`src/rtl/sentinel_pkg.sv`:
```
// Shared types and constants for the Sentinel gate controller.
package sentinel_pkg;

  typedef enum logic [1:0] {
    LOCKED,
    VERIFY,
    UNLOCKED,
    LOCKOUT
  } state_t;

  localparam logic [7:0] SEG_LOCKED   = 8'hC7;
  localparam logic [7:0] SEG_UNLOCKED = 8'hC1;
  localparam logic [7:0] SEG_LOCKOUT  = 8'hBF;
  localparam logic [7:0] SEG_OFF      = 8'hFF;

  localparam int unsigned VERIFY_BITS = 8;
  localparam logic [2:0]  LAST_BIT    = 3'(VERIFY_BITS - 1);
  localparam logic [7:0]  DECOY_KEY   = 8'h00;

  // VERIFY shows the same glyph as LOCKED so the compare window is not observable.
  function automatic logic [7:0] seg_decode(input state_t s);
    logic [7:0] seg;
    case (s)
      UNLOCKED: seg = SEG_UNLOCKED;
      LOCKOUT:  seg = SEG_LOCKOUT;
      default:  seg = SEG_LOCKED;
    endcase
    return seg;
  endfunction

endpackage

```
`src/rtl/sentinel_decoy.sv`:
```
// Decoy bit-serial compare against DECOY_KEY, run in lockstep with the real VERIFY.
// Only built when SENTINEL_DECOY_EN is defined.
module sentinel_decoy
  import sentinel_pkg::*;
(
  input  logic       clk,
  input  logic       rst_n,
  input  logic       load,
  input  logic       step,
  input  logic [7:0] key_in,
  output logic       match
);

  logic [7:0] sr_q;
  logic [2:0] cnt_q;
  logic       match_q;

  always_ff @(posedge clk or negedge rst_n) begin
    if (!rst_n) begin
      sr_q    <= '0;
      cnt_q   <= '0;
      match_q <= 1'b0;
    end else if (load) begin
      sr_q    <= key_in;
      cnt_q   <= '0;
      match_q <= 1'b1;
    end else if (step) begin
      sr_q    <= {sr_q[6:0], 1'b0};
      cnt_q   <= cnt_q + 3'd1;
      match_q <= match_q & (sr_q[7] == DECOY_KEY[LAST_BIT - cnt_q]);
    end
  end

  assign match = match_q;

endmodule

```
`src/rtl/sentinel_sync_edge.sv`:
```
// Two-flop synchronizer followed by a rising-edge detector; emits a one-cycle pulse.
module sentinel_sync_edge (
  input  logic clk,
  input  logic rst_n,
  input  logic d,
  output logic pulse
);

  logic meta_q;
  logic sync_q;
  logic prev_q;

  always_ff @(posedge clk or negedge rst_n) begin
    if (!rst_n) begin
      meta_q <= 1'b0;
      sync_q <= 1'b0;
      prev_q <= 1'b0;
    end else begin
      meta_q <= d;
      sync_q <= meta_q;
      prev_q <= sync_q;
    end
  end

  assign pulse = sync_q & ~prev_q;

endmodule

```
`src/rtl/sentinel_auth_ctrl.sv`:
```
// Sentinel gate sequencing controller: constant-time key compare, unlock window, lockout.
// Optional decoy compare enabled with SENTINEL_DECOY_EN.
module sentinel_auth_ctrl
  import sentinel_pkg::*;
#(
  parameter logic [7:0]  KEY            = 8'hB6,
  parameter logic [15:0] UNLOCK_CYCLES  = 16'd1000,
  parameter int unsigned MAX_FAILS      = 3,
  parameter logic [15:0] LOCKOUT_CYCLES = 16'd5000
) (
  input  logic       clk,
  input  logic       rst_n,
  input  logic       ena,
  input  logic [7:0] key_in,
  input  logic       submit,
  output logic [7:0] seg_out,
  output logic       unlocked,
  output logic       lockout,
  output logic       busy,
  output logic [3:0] fail_count,
  output logic       decoy_out
);

  localparam logic [3:0] MaxFailsW = 4'(MAX_FAILS);

  logic       sub_p;
  logic       start;
  state_t     state_q;
  logic [7:0] sr_q;
  logic       match_q;
  logic [2:0] cnt_q;
  logic [15:0] timer_q;
  logic [3:0] fail_q;
  logic       match_d;

  sentinel_sync_edge u_submit_sync (
    .clk   (clk),
    .rst_n (rst_n),
    .d     (submit),
    .pulse (sub_p)
  );

  assign start = (state_q == LOCKED) && sub_p && ena;

  always_comb begin
    match_d = match_q & (sr_q[7] == KEY[LAST_BIT - cnt_q]);
  end

  always_ff @(posedge clk or negedge rst_n) begin
    if (!rst_n) begin
      state_q <= LOCKED;
      sr_q    <= '0;
      match_q <= 1'b0;
      cnt_q   <= '0;
      timer_q <= '0;
      fail_q  <= '0;
    end else begin
      case (state_q)
        LOCKED: begin
          if (start) begin
            sr_q    <= key_in;
            match_q <= 1'b1;  // cleared to "no mismatch seen yet"
            cnt_q   <= '0;
            state_q <= VERIFY;
          end
        end
        VERIFY: begin
          if (!ena) begin
            state_q <= LOCKED;
          end else begin
            sr_q    <= {sr_q[6:0], 1'b0};
            cnt_q   <= cnt_q + 3'd1;
            match_q <= match_d;
            // Decision only after all bits, regardless of where a mismatch occurred.
            if (cnt_q == LAST_BIT) begin
              if (match_d) begin
                fail_q  <= '0;
                timer_q <= UNLOCK_CYCLES - 16'd1;
                state_q <= UNLOCKED;
              end else if (fail_q + 4'd1 == MaxFailsW) begin
                fail_q  <= MaxFailsW;
                timer_q <= LOCKOUT_CYCLES - 16'd1;
                state_q <= LOCKOUT;
              end else begin
                fail_q  <= fail_q + 4'd1;
                state_q <= LOCKED;
              end
            end
          end
        end
        UNLOCKED: begin
          if (!ena || sub_p || timer_q == '0) begin
            state_q <= LOCKED;
          end else begin
            timer_q <= timer_q - 16'd1;
          end
        end
        LOCKOUT: begin
          if (timer_q == '0) begin
            fail_q  <= '0;
            state_q <= LOCKED;
          end else begin
            timer_q <= timer_q - 16'd1;
          end
        end
        default: state_q <= LOCKED;
      endcase
    end
  end

  assign seg_out    = ena ? seg_decode(state_q) : SEG_OFF;
  assign unlocked   = ena && (state_q == UNLOCKED);
  assign busy       = ena && (state_q == VERIFY);
  assign lockout    = (state_q == LOCKOUT);
  assign fail_count = fail_q;

`ifdef SENTINEL_DECOY_EN
  sentinel_decoy u_decoy (
    .clk    (clk),
    .rst_n  (rst_n),
    .load   (start),
    .step   (busy),
    .key_in (key_in),
    .match  (decoy_out)
  );
`else
  assign decoy_out = 1'b0;
`endif

endmodule

```
`config.mk`:
```
export PLATFORM = ihp-sg13g2
export DESIGN_NAME = sentinel_auth_ctrl
export DESIGN_NICKNAME = d
export VERILOG_FILES = /design/src/rtl/sentinel_pkg.sv /design/src/rtl/sentinel_decoy.sv /design/src/rtl/sentinel_sync_edge.sv /design/src/rtl/sentinel_auth_ctrl.sv
export SDC_FILE = /design/constraint.sdc
export NUM_CORES = 1
export LEC_CHECK = 0
export BUFFER_PORTS_ARGS = -buffer_cell sg13g2_buf_1
export CORE_ASPECT_RATIO = 0.6
export CORE_MARGIN = 25
export CORE_UTILIZATION = 57
export DETAILED_ROUTE_END_ITERATION = 8
export PLACE_DENSITY = 0.81
export RECOVER_POWER = 25
export SLEW_MARGIN = 20
export SYNTH_ARGS = -nofsm -noshare
export SYNTH_HDL_FRONTEND = slang
export SYNTH_HIERARCHICAL = 1
export SYNTH_SLANG_ARGS = --single-unit
```
`constraint.sdc`:
```
create_clock -name clk -period 1.8 [get_ports clk]
set_clock_uncertainty 0.2 [all_clocks]
set_input_delay 0.36 -clock clk [delete_from_list [all_inputs] [get_ports clk]]
set_output_delay 0.36 -clock clk [all_outputs]
set_load 0.005 [all_outputs]
```
======== After elaboration in Yosys (flattened, before gate mapping) ========
Memory sizes are Yosys's and may differ from the RTL's.
Cells that the tools add are included.
word-level totals
  register bits ........................... 37
  memory bits (read-only) ................. 8
  output and inout bits ................... 16
  bits of input ports ..................... 12
  logic and storage cells ................. 82
  memories ................................ 1
cells by class
  muxes and demuxes ....................... 33
  reductions and logical operators ........ 16
  equal/unequal tests ..................... 15
  $lt $le $gt $ge ......................... 1
  bitwise gates (word level) .............. 3
  add/subtract/negate cells ............... 4
memory list
  name             words  width  rd ports  clocked after memory_dff  wr ports  line                      RTL
  (no name shown)  8      1      1         0                         0         sentinel_auth_ctrl.sv:46  match_d = match_q & (sr_q[7] == KEY[LAST_BIT - cnt_q]);
operators by type and width
  operator                                                               number
  16-bit two-way mux                                                     6
  16-bit case mux with 3 select lines                                    1
  8-bit two-way mux                                                      3
  4-bit two-way mux                                                      5
  16-bit zero test                                                       1
  8-bit case mux with 2 select lines                                     1
  16-bit by 1-bit subtractor with 16-bit output, second input constant   1
  2-bit two-way mux                                                      7
  7-bit case mux with 2 select lines                                     1
  2-bit != test, second input constant                                   6
  2-bit case mux with 4 select lines                                     1
  4-bit case mux with 2 select lines                                     1
  4-bit AND reduction                                                    2
  3-bit two-way mux                                                      2
  3-bit != test, second input constant                                   2
  3-bit case mux with 2 select lines                                     1
  6-bit AND reduction                                                    1
  4-bit by 1-bit adder with 4-bit output, second input constant          1
  2-bit equality test, second input constant                             2
  4-bit by 2-bit equality test with 1-bit output, second input constant  1
  1-bit logical AND                                                      4
  3-bit by 4-bit < comparator with 1-bit output, second input constant   1
  2-bit nonzero test                                                     2
  3-bit by 1-bit adder with 3-bit output, second input constant          1
  14 further kinds                                                       18

======== Longest topological paths before layout ========
Gate-level depths: netlist (run 1).
  depth in word-level cells ............... 9
  gate-level depth with buffers ........... 9
  depth with buffers taken out ............ 6

======== Hierarchy ========
The synthesis (run 1) kept the hierarchy.
by module, submodules not included
  module              cells an instance  times used  area each (sq um)  sequential area each (sq um)
  sentinel_auth_ctrl  230                1           3,509.0            1,665.6
  sentinel_sync_edge  4                  1           159.7              147.0

======== Worst setup path after synthesis (run 1) ========
No wires, ideal clock.
  path type ............................... reg-to-reg
  from .................................... reg timer_q[3]
  to ...................................... reg timer_q[7]
  setup time .............................. 0.124 ns
  buffers on the path ..................... 3
  data arrival time ....................... 1.202 ns
  slack ................................... 0.274 ns
  required time ........................... 1.476 ns
  clock period less this slack ............ 1.526 ns
  stages on the path, launching flop included .. 10
  cell sequence ........................... dfrbpq_1 > nor4_2 > nand3_1 > buf_4 > or4_1 > a22oi_1 > buf_4 > buf_8 > a21o_1 > a21oi_2
between the ends
  longest elaborated chain between the ends .. 4
  elaborated cells on any way between the ends .. 9
  classes of those cells .................. add/sub: 1; eq/ne: 2; mux: 3; reduce/logical: 3
RTL lines
  element                                                                                                line                      RTL
  start: declaration                                                                                     sentinel_auth_ctrl.sv:32  logic [15:0] timer_q;
  start signal: assignment                                                                               sentinel_auth_ctrl.sv:78  timer_q <= UNLOCK_CYCLES - 16'd1;
  start signal: assignment                                                                               sentinel_auth_ctrl.sv:82  timer_q <= LOCKOUT_CYCLES - 16'd1;
  start signal: assignment                                                                               sentinel_auth_ctrl.sv:95  timer_q <= timer_q - 16'd1;
  parallel branches: the longest is 4 deep, another holds 16-bit by 1-bit subtractor with 16-bit output  --
Parallel ways; which one is timed is not known. The select of a mux whose other input is x is not followed.
A chain may end at the register's enable or synchronous reset.

======== Worst setup path after layout (run 1) ========
  from .................................... reg state_q[1]
  to ...................................... out seg_out[6]
between the ends
  longest elaborated chain between the ends .. 3
  elaborated cells on any way between the ends .. 4
  classes of those cells .................. eq/ne: 2; mux: 2
RTL lines
  element                               line                       RTL
  start: declaration                    sentinel_auth_ctrl.sv:28   state_t state_q;
  start signal: assignment              sentinel_auth_ctrl.sv:51   state_q <= LOCKED;
  start signal: assignment              sentinel_auth_ctrl.sv:64   state_q <= VERIFY;
  start signal: assignment              sentinel_auth_ctrl.sv:69   state_q <= LOCKED;
  2-bit equality test                   sentinel_pkg.sv:23         case (s)
  7-bit case mux with 2 select lines *  sentinel_pkg.sv:23
  8-bit two-way mux *                   sentinel_auth_ctrl.sv:111  assign seg_out = ena ? seg_decode(state_q) : SEG_OFF;
  end: declaration                      sentinel_auth_ctrl.sv:16   output logic [7:0] seg_out,
Mark *: on every way between the ends. The rest lies on a longest branch, timed or not.

==> flow_summary.yaml, run 1 <==
sta:
  layout_min_cycle_time_ns: 1.619
  final-max-slew-violation-count: 0
  relSlewSlack_pct: 88.92
  finalSetupViolCount: 0
  period_share_pct: 89.97
  drv_fanout: 0
  grt_setup_unrepaired: "false"
  tightest_slew_ns: 0.2778
  hold_viol: 0
  setup_tns_ns: 0
  setup_slack_ns: 0.1806
  fmaxAchievable_ghz: 0.6175
worst_setup_path:
  crit_type: "register to output pin"
  crit_fanout: 8
  critPathRequiredTime_ns: 1.24
  rr_endpoint: "timer_q[9]"
  rrSetupSlack_ns: 0.20
  cp.arrival_ns: 1.06
  start_kind: "register"
  r2r_cells: 8
  r2r_start: "timer_q[3]"
  setup.worst_path.end_class: "output pin"
grt:
  antenna_found_initial: 0
  grt_pass1_wl_um: 10660
  overflow: 0
  grt_usage_pct: 5.470
  grt_max_degree: 9
  grt_pass1_vias: 1804
floorplanning:
  core_um2: 6213
  ios: 28
  initial_utilization_pct: 59.05
  die-area_um2: 17220
  dieHeight_um: 112.1
  rows: 16
  taps: 0
  die_w_um: 153.6
outcome:
  status: "finished, final reports clean"
synth:
  synthMuxAreaShare_pct: 1.484
  yosysSeqAreaShare_pct: 49.41
  synth_cell_types: 34
  yosys_warnings: 4
  netlist_area_um2: 3669
  ys_ff_latch: 37
  yosysTopAreaCellShare_pct: 49.41
  synth_comb_area_leader: "simple AND/OR/NAND/NOR gates"
  synth_area_leaders: "dfrbpq_1 49%, o21ai_1 9.4%, a21o_1 4.5%"
  synth-xor-area-share_pct: 0.3957
  synthCells: 234
  yosysTopAreaCell: "dfrbpq_1"
  synth-compound-area-share_pct: 19.88
  synth_simple_gate_area_share_pct: 21.91
  syn_area_per_cell_um2: 15.68
pwr:
  irDropWorstVdd_uv: 5527
  p_leak_nw: 151.1
  power_density_nw_per_um2: 532.1
cts:
  cts_root_buffer: "buf_4"
  cts_setup_buffers: 0
  clockBufferDepth: 2
  cts_buffers: 9
  htree_levels: 3
  clk_pin_slew_worst_paths_ns: 0.04
  insertion_delay_ns: 0.22
  clock-sinks: 37
  cts_tree: "built"
routing:
  drt_pass1_iterations: 4
  drtIter0Drc: 102
  ant_nets: 0
  wl_um: 6543
  routedWlPerCell_um: 22.80
  viasPerCell: 6.052
  drc_errors: 0
  vias: 1737
hold_path:
  holdPathStages: 0
  min_from: "u_submit_sync/sync_q"
  hold_end: "u_submit_sync/prev_q"
  hp-class: "register to register"
place:
  gp_congestion: 0.5135
  hpwl_um: 5153
  portBuffers: 24
  post-place-ws_ns: 0.2021
final_layout:
  syn2layout_area_growth_pct: 11.62
  fin_nets: 298
  fin_util_pct: 65.92
  drive_gt1_share_pct: 6.969
  antenna_cells: 0
  fill_cells: 324
job:
  drv_cap: 0
-- metrics by stage --
step                instance area, um^2  hold WS (ns)  std cells  power (mW)
finish                             4095       0.01072        287       2.179
global route                       4095       0.02343        287       2.299
CTS                                4081       0.01038        286       2.186
detailed placement                 3917      -0.01257        273       1.816
global placement                   3917      -0.01381        273       1.804
floorplan                          3676      -0.01642        235       1.685
-- metal layers --
metal | GRT usage, % | wire (um) | vias up
Metal3 | 9.150 | 3120 | 34
Metal4 | 0.1351 | 139 | 0
Metal2 | 13.10 | 3284 | 766
Metal1 | - | - | 937
Metal5 | 0 | 0 | -
-- power breakdown --
part | internal [mW] | total [mW] | switching [mW]
clock network | 0.188 | 0.372 | 0.184
logic | 0.178 | 0.413 | 0.235
registers | 1.31 | 1.39 | 0.0871
total | 1.67 | 2.18 | 0.506
-- cell usage in the layout (no fill, tap or decap), types with 3 or more instances in the layout --
| cell type | synthesis | routed |
|---|---|---|
| a21o_1 | 13 | 13 |
| a21oi_1 | 17 | 17 |
| and2_1 | 8 | 8 |
| buf_1 | 11 | 52 |
| buf_4 | 3 | 9 |
| dfrbpq_1 | 37 | 37 |
| inv_1 | 14 | 17 |
| mux2_1 | 3 | 3 |
| nand2_1 | 20 | 20 |
| nand2b_1 | 7 | 7 |
| nand3_1 | 10 | 10 |
| nand3b_1 | 3 | 3 |
| nand4_1 | 5 | 5 |
| nor2_1 | 11 | 11 |
| nor2b_1 | 5 | 5 |
| nor4_1 | 3 | 3 |
| o21ai_1 | 38 | 38 |
| or2_1 | 6 | 6 |
-- final cells by class --
class	count	area [um^2]	area share [%]
Sequential cell	37	1813	44.26
Timing Repair Buffer	56	428.2	10.46
Clock buffer	9	130.6	3.190
Clock inverter	3	16.33	0.3988
Multi-Input combinational cell	164	1602	39.12
Tie cell	3	21.77	0.5317
Inverter	15	83.46	2.038
-- cell families after synthesis --
group / after synthesis
and+or+nand+nor: 87
muxes: 3
other: 2
AOI/OAI and AO/OA: 73
DFF: 37
xor gates and xnor gates: 1
buffers and inverters: 31
-- worst max-delay path by stage --
stage | start | end | slack (ns) | cells after the start
2_1_floorplan | timer_q[3] | timer_q[7] | 0.27 | 9
3_3_place_gp | ena | timer_q[2] | 0.24 | 8
3_5_place_dp | ena | timer_q[2] | 0.20 | 8
4_1_cts | state_q[1] | seg_out[6] | 0.15 | 5
5_1_grt | state_q[1] | seg_out[6] | 0.02 | 5
6_report | state_q[1] | seg_out[6] | 0.18 | 5
-- repair_timing --
action / 4_1_cts / 5_1_grt
hold buffers: 1 / 1
endpoints found under the hold margin: 1 / 1
resized for setup: 0 / 0
-- sequential cells by signal (all words and copies together), names as in the netlist --
| name | flops |
|---|---|
| state_q | 2 |
| u_submit_sync/sync_q | 1 |
| u_submit_sync/prev_q | 1 |
| match_q | 1 |
| cnt_q | 3 |
| timer_q | 16 |
| sr_q | 8 |
| fail_count | 4 |
| u_submit_sync/meta_q | 1 |
-- synth_stat cells, drive strengths merged --
cell,number
a21o,13
a21oi,19
a221oi,1
a22oi,2
and2,8
buf,16
dfrbpq,37
inv,15
mux2,3
nand2,20
nand2b,7
nand3,10
nand3b,3
nand4,5
nor2,11
nor2b,7
nor3,3
nor4,4
o21ai,38
or2,6
or3,1
or4,2
tiehi,1
tielo,1
xnor2,1
-- critical path, stage by stage (launching register included) --
cell and delay [ns]:
dfrbpq_1 0.29, buf_1 0.18, nand2_1 0.12, inv_1 0.09
nand2_1 0.06, buf_1 0.09
Note: power is estimated with default switching activity, not from simulation.
==> inputs of run 2 (changes only) <==
ABC_CLOCK_PERIOD_IN_PS = 1800   (was not set)
CORE_ASPECT_RATIO = not set   (was 0.6)
CORE_UTILIZATION = 59   (was 57)
CTS_BUF_LIST = sg13g2_buf_8   (was not set)
PLACE_DENSITY = 0.83   (was 0.81)
==> run 2 against run 1 <==
  * Wire length is 5.7% lower
  * Register-to-register slack worse by 0.04 ns
  * Worst hold slack lost 0.0057 ns
  * Clock power rose by 58%
  * Fmax is 1.2% lower
==> flow_summary.yaml, run 2 (same netlist as run 1, synthesis figures left out) <==
outcome:
  status: "finished, final reports clean"
final_layout:
  drive_gt1_share_pct: 6.810
  top_register: "timer_q"
  fin_util_pct: 69.45
  syn2layout_area_growth_pct: 11.97
  final_common_cell: "buf_1"
  stdcell_count: 279
  seq_area_um2: 1813
  largest_reg_flops: 16
  fill_cells: 297
  mostFrequentLayoutCells: "46 x buf_1, 38 x o21ai_1, 37 x dfrbpq_1, 20 x nand2_1"
  fin_nets: 290
  multi_input_area_um2: 1602
  antenna_cells: 0
grt:
  grt_pass1_wl_um: 9871
  grt_usage_pct: 5.372
  grt_pass1_vias: 1709
  overflow: 0
  grt_max_degree: 9
  antenna_found_initial: 0
worst_setup_path:
  crit_path_top_delay_cell: "nor4_2"
  crit_family: "simple AND/OR/NAND/NOR gates"
  crit_type: "register to register"
  crit_chain: "nor4_2, nand3_1, buf_1, nor4_1, a21oi_1, or2_1, a21o_1"
  setup.worst_path.end_class: "register"
  cpPeakStageDelay_ns: 0.24
  worst-path-buf-inv: 1
  crit_fanout: 7
  critPathRequiredTime_ns: 1.66
  start_kind: "register"
  cp.arrival_ns: 1.49
sta:
  final-max-slew-violation-count: 0
  relSlewSlack_pct: 85.02
  layout_min_cycle_time_ns: 1.638
  grt_setup_unrepaired: "false"
  period_share_pct: 91.02
  tightest_slew_ns: 0.3755
  fmaxAchievable_ghz: 0.6104
  drv_fanout: 0
  setup_slack_ns: 0.1617
  finalSetupViolCount: 0
  setup_tns_ns: 0
  hold_viol: 0
routing:
  drtIter0Drc: 175
  routedWlPerCell_um: 22.11
  routedLengthmetal2_um: 3234
  drc_errors: 0
  vias: 1736
  drt_pass1_iterations: 4
  ant_nets: 0
  wl_um: 6170
  viasPerCell: 6.222
  top_layer: "Metal4"
  dr_wl_metal4_um: 133
  wl_metal3_um: 2802
cts:
  cts_buffers: 9
  cts_setup_buffers: 0
  cts_root_buffer: "buf_8"
  cts_tree: "built"
  clk_pin_slew_worst_paths_ns: 0.03
  insertion_delay_ns: 0.17
  clock-sinks: 37
  clockBufferDepth: 2
  htree_levels: 3
place:
  post-place-ws_ns: 0.1769
  portBuffers: 24
  placedCellCount: 266
  gp_congestion: 0.5066
  hpwl_um: 4613
floorplanning:
  taps: 0
  ios: 28
  rows: 20
  core_um2: 5915
  dieHeight_um: 128.9
  die_w_um: 128.9
  die-area_um2: 16600
  initial_utilization_pct: 62.02
pwr:
  switching_share_pct: 22.50
  irDropWorstVdd_uv: 6334
  p_switching_mw: 0.5379
  p_comb_share_pct: 17.1
  p_seq_share_pct: 58.4
  p_int_mw: 1.853
  p_leak_nw: 134.9
  clkPwrFrac_pct: 24.5
  power_density_nw_per_um2: 582.0
hold_path:
  hp-class: "register to register"
job:
  drv_cap: 0
-- run 2: cell count changes in the layout (fill, tap and decap cells not counted) --
cell           before  now
buf_4               9    0
buf_8               0    9
buf_1              52   46
buf_2               2    1
dlygate4sd3_1       2    1
-- run 2: layer usage --
layer   up-vias  track usage [%]
Metal3       36            8.364
Metal4        0                0
Metal1      920                -
Metal5        -                0
Metal2      780            13.75
-- run 2: path summary, 6_finish.rpt --
kind | startpoint | endpoint | slack, ns | depth (start not counted)
max | timer_q[3] | fail_count[1] | 0.16 | 7
min | u_submit_sync/sync_q | u_submit_sync/prev_q | 0.005 | 0
max reg2reg | timer_q[3] | fail_count[1] | 0.16 | 7
min reg2reg | u_submit_sync/sync_q | u_submit_sync/prev_q | 0.005 | 0
max in group asynchronous | rst_n | cnt_q[2] | 0.67 | 3
min in group asynchronous | rst_n | timer_q[11] | 0.29 | 1
-- run 2: area by class of cell --
class,instances,share of cell area [%]
flip-flops and latches,37,44.13
clock inverters,3,0.3975
repair buffers,48,8.746
multi-input cells,164,39.00
inverters,15,2.032
clock buffers,9,5.168
tie cells,3,0.5300
-- run 2: repair_timing --
item,4_1_cts,5_1_grt
hold endpoints to repair,1,0
resized for setup,0,0
hold buffers,1,0
-- run 2: power groups by stage --
stage | Clock [mW] | Combinational [mW] | Sequential, mW
3_5_place_dp | 0 | 0.403 | 1.40
5_1_grt | 0.633 | 0.465 | 1.41
2_1_floorplan | 0 | 0.307 | 1.38
6_report | 0.586 | 0.408 | 1.40
3_3_place_gp | 0 | 0.394 | 1.40
4_1_cts | 0.599 | 0.408 | 1.40
-- run 2: through the flow --
stage,cell area [um^2],total power [mW],hold slack (ns)
detailed placement,3865,1.808,-0.01394
global placement,3865,1.791,-0.01485
CTS,4110,2.402,0.009094
finish,4108,2.391,0.005008
global route,4108,2.508,0.01445
floorplan,3676,1.685,-0.01642
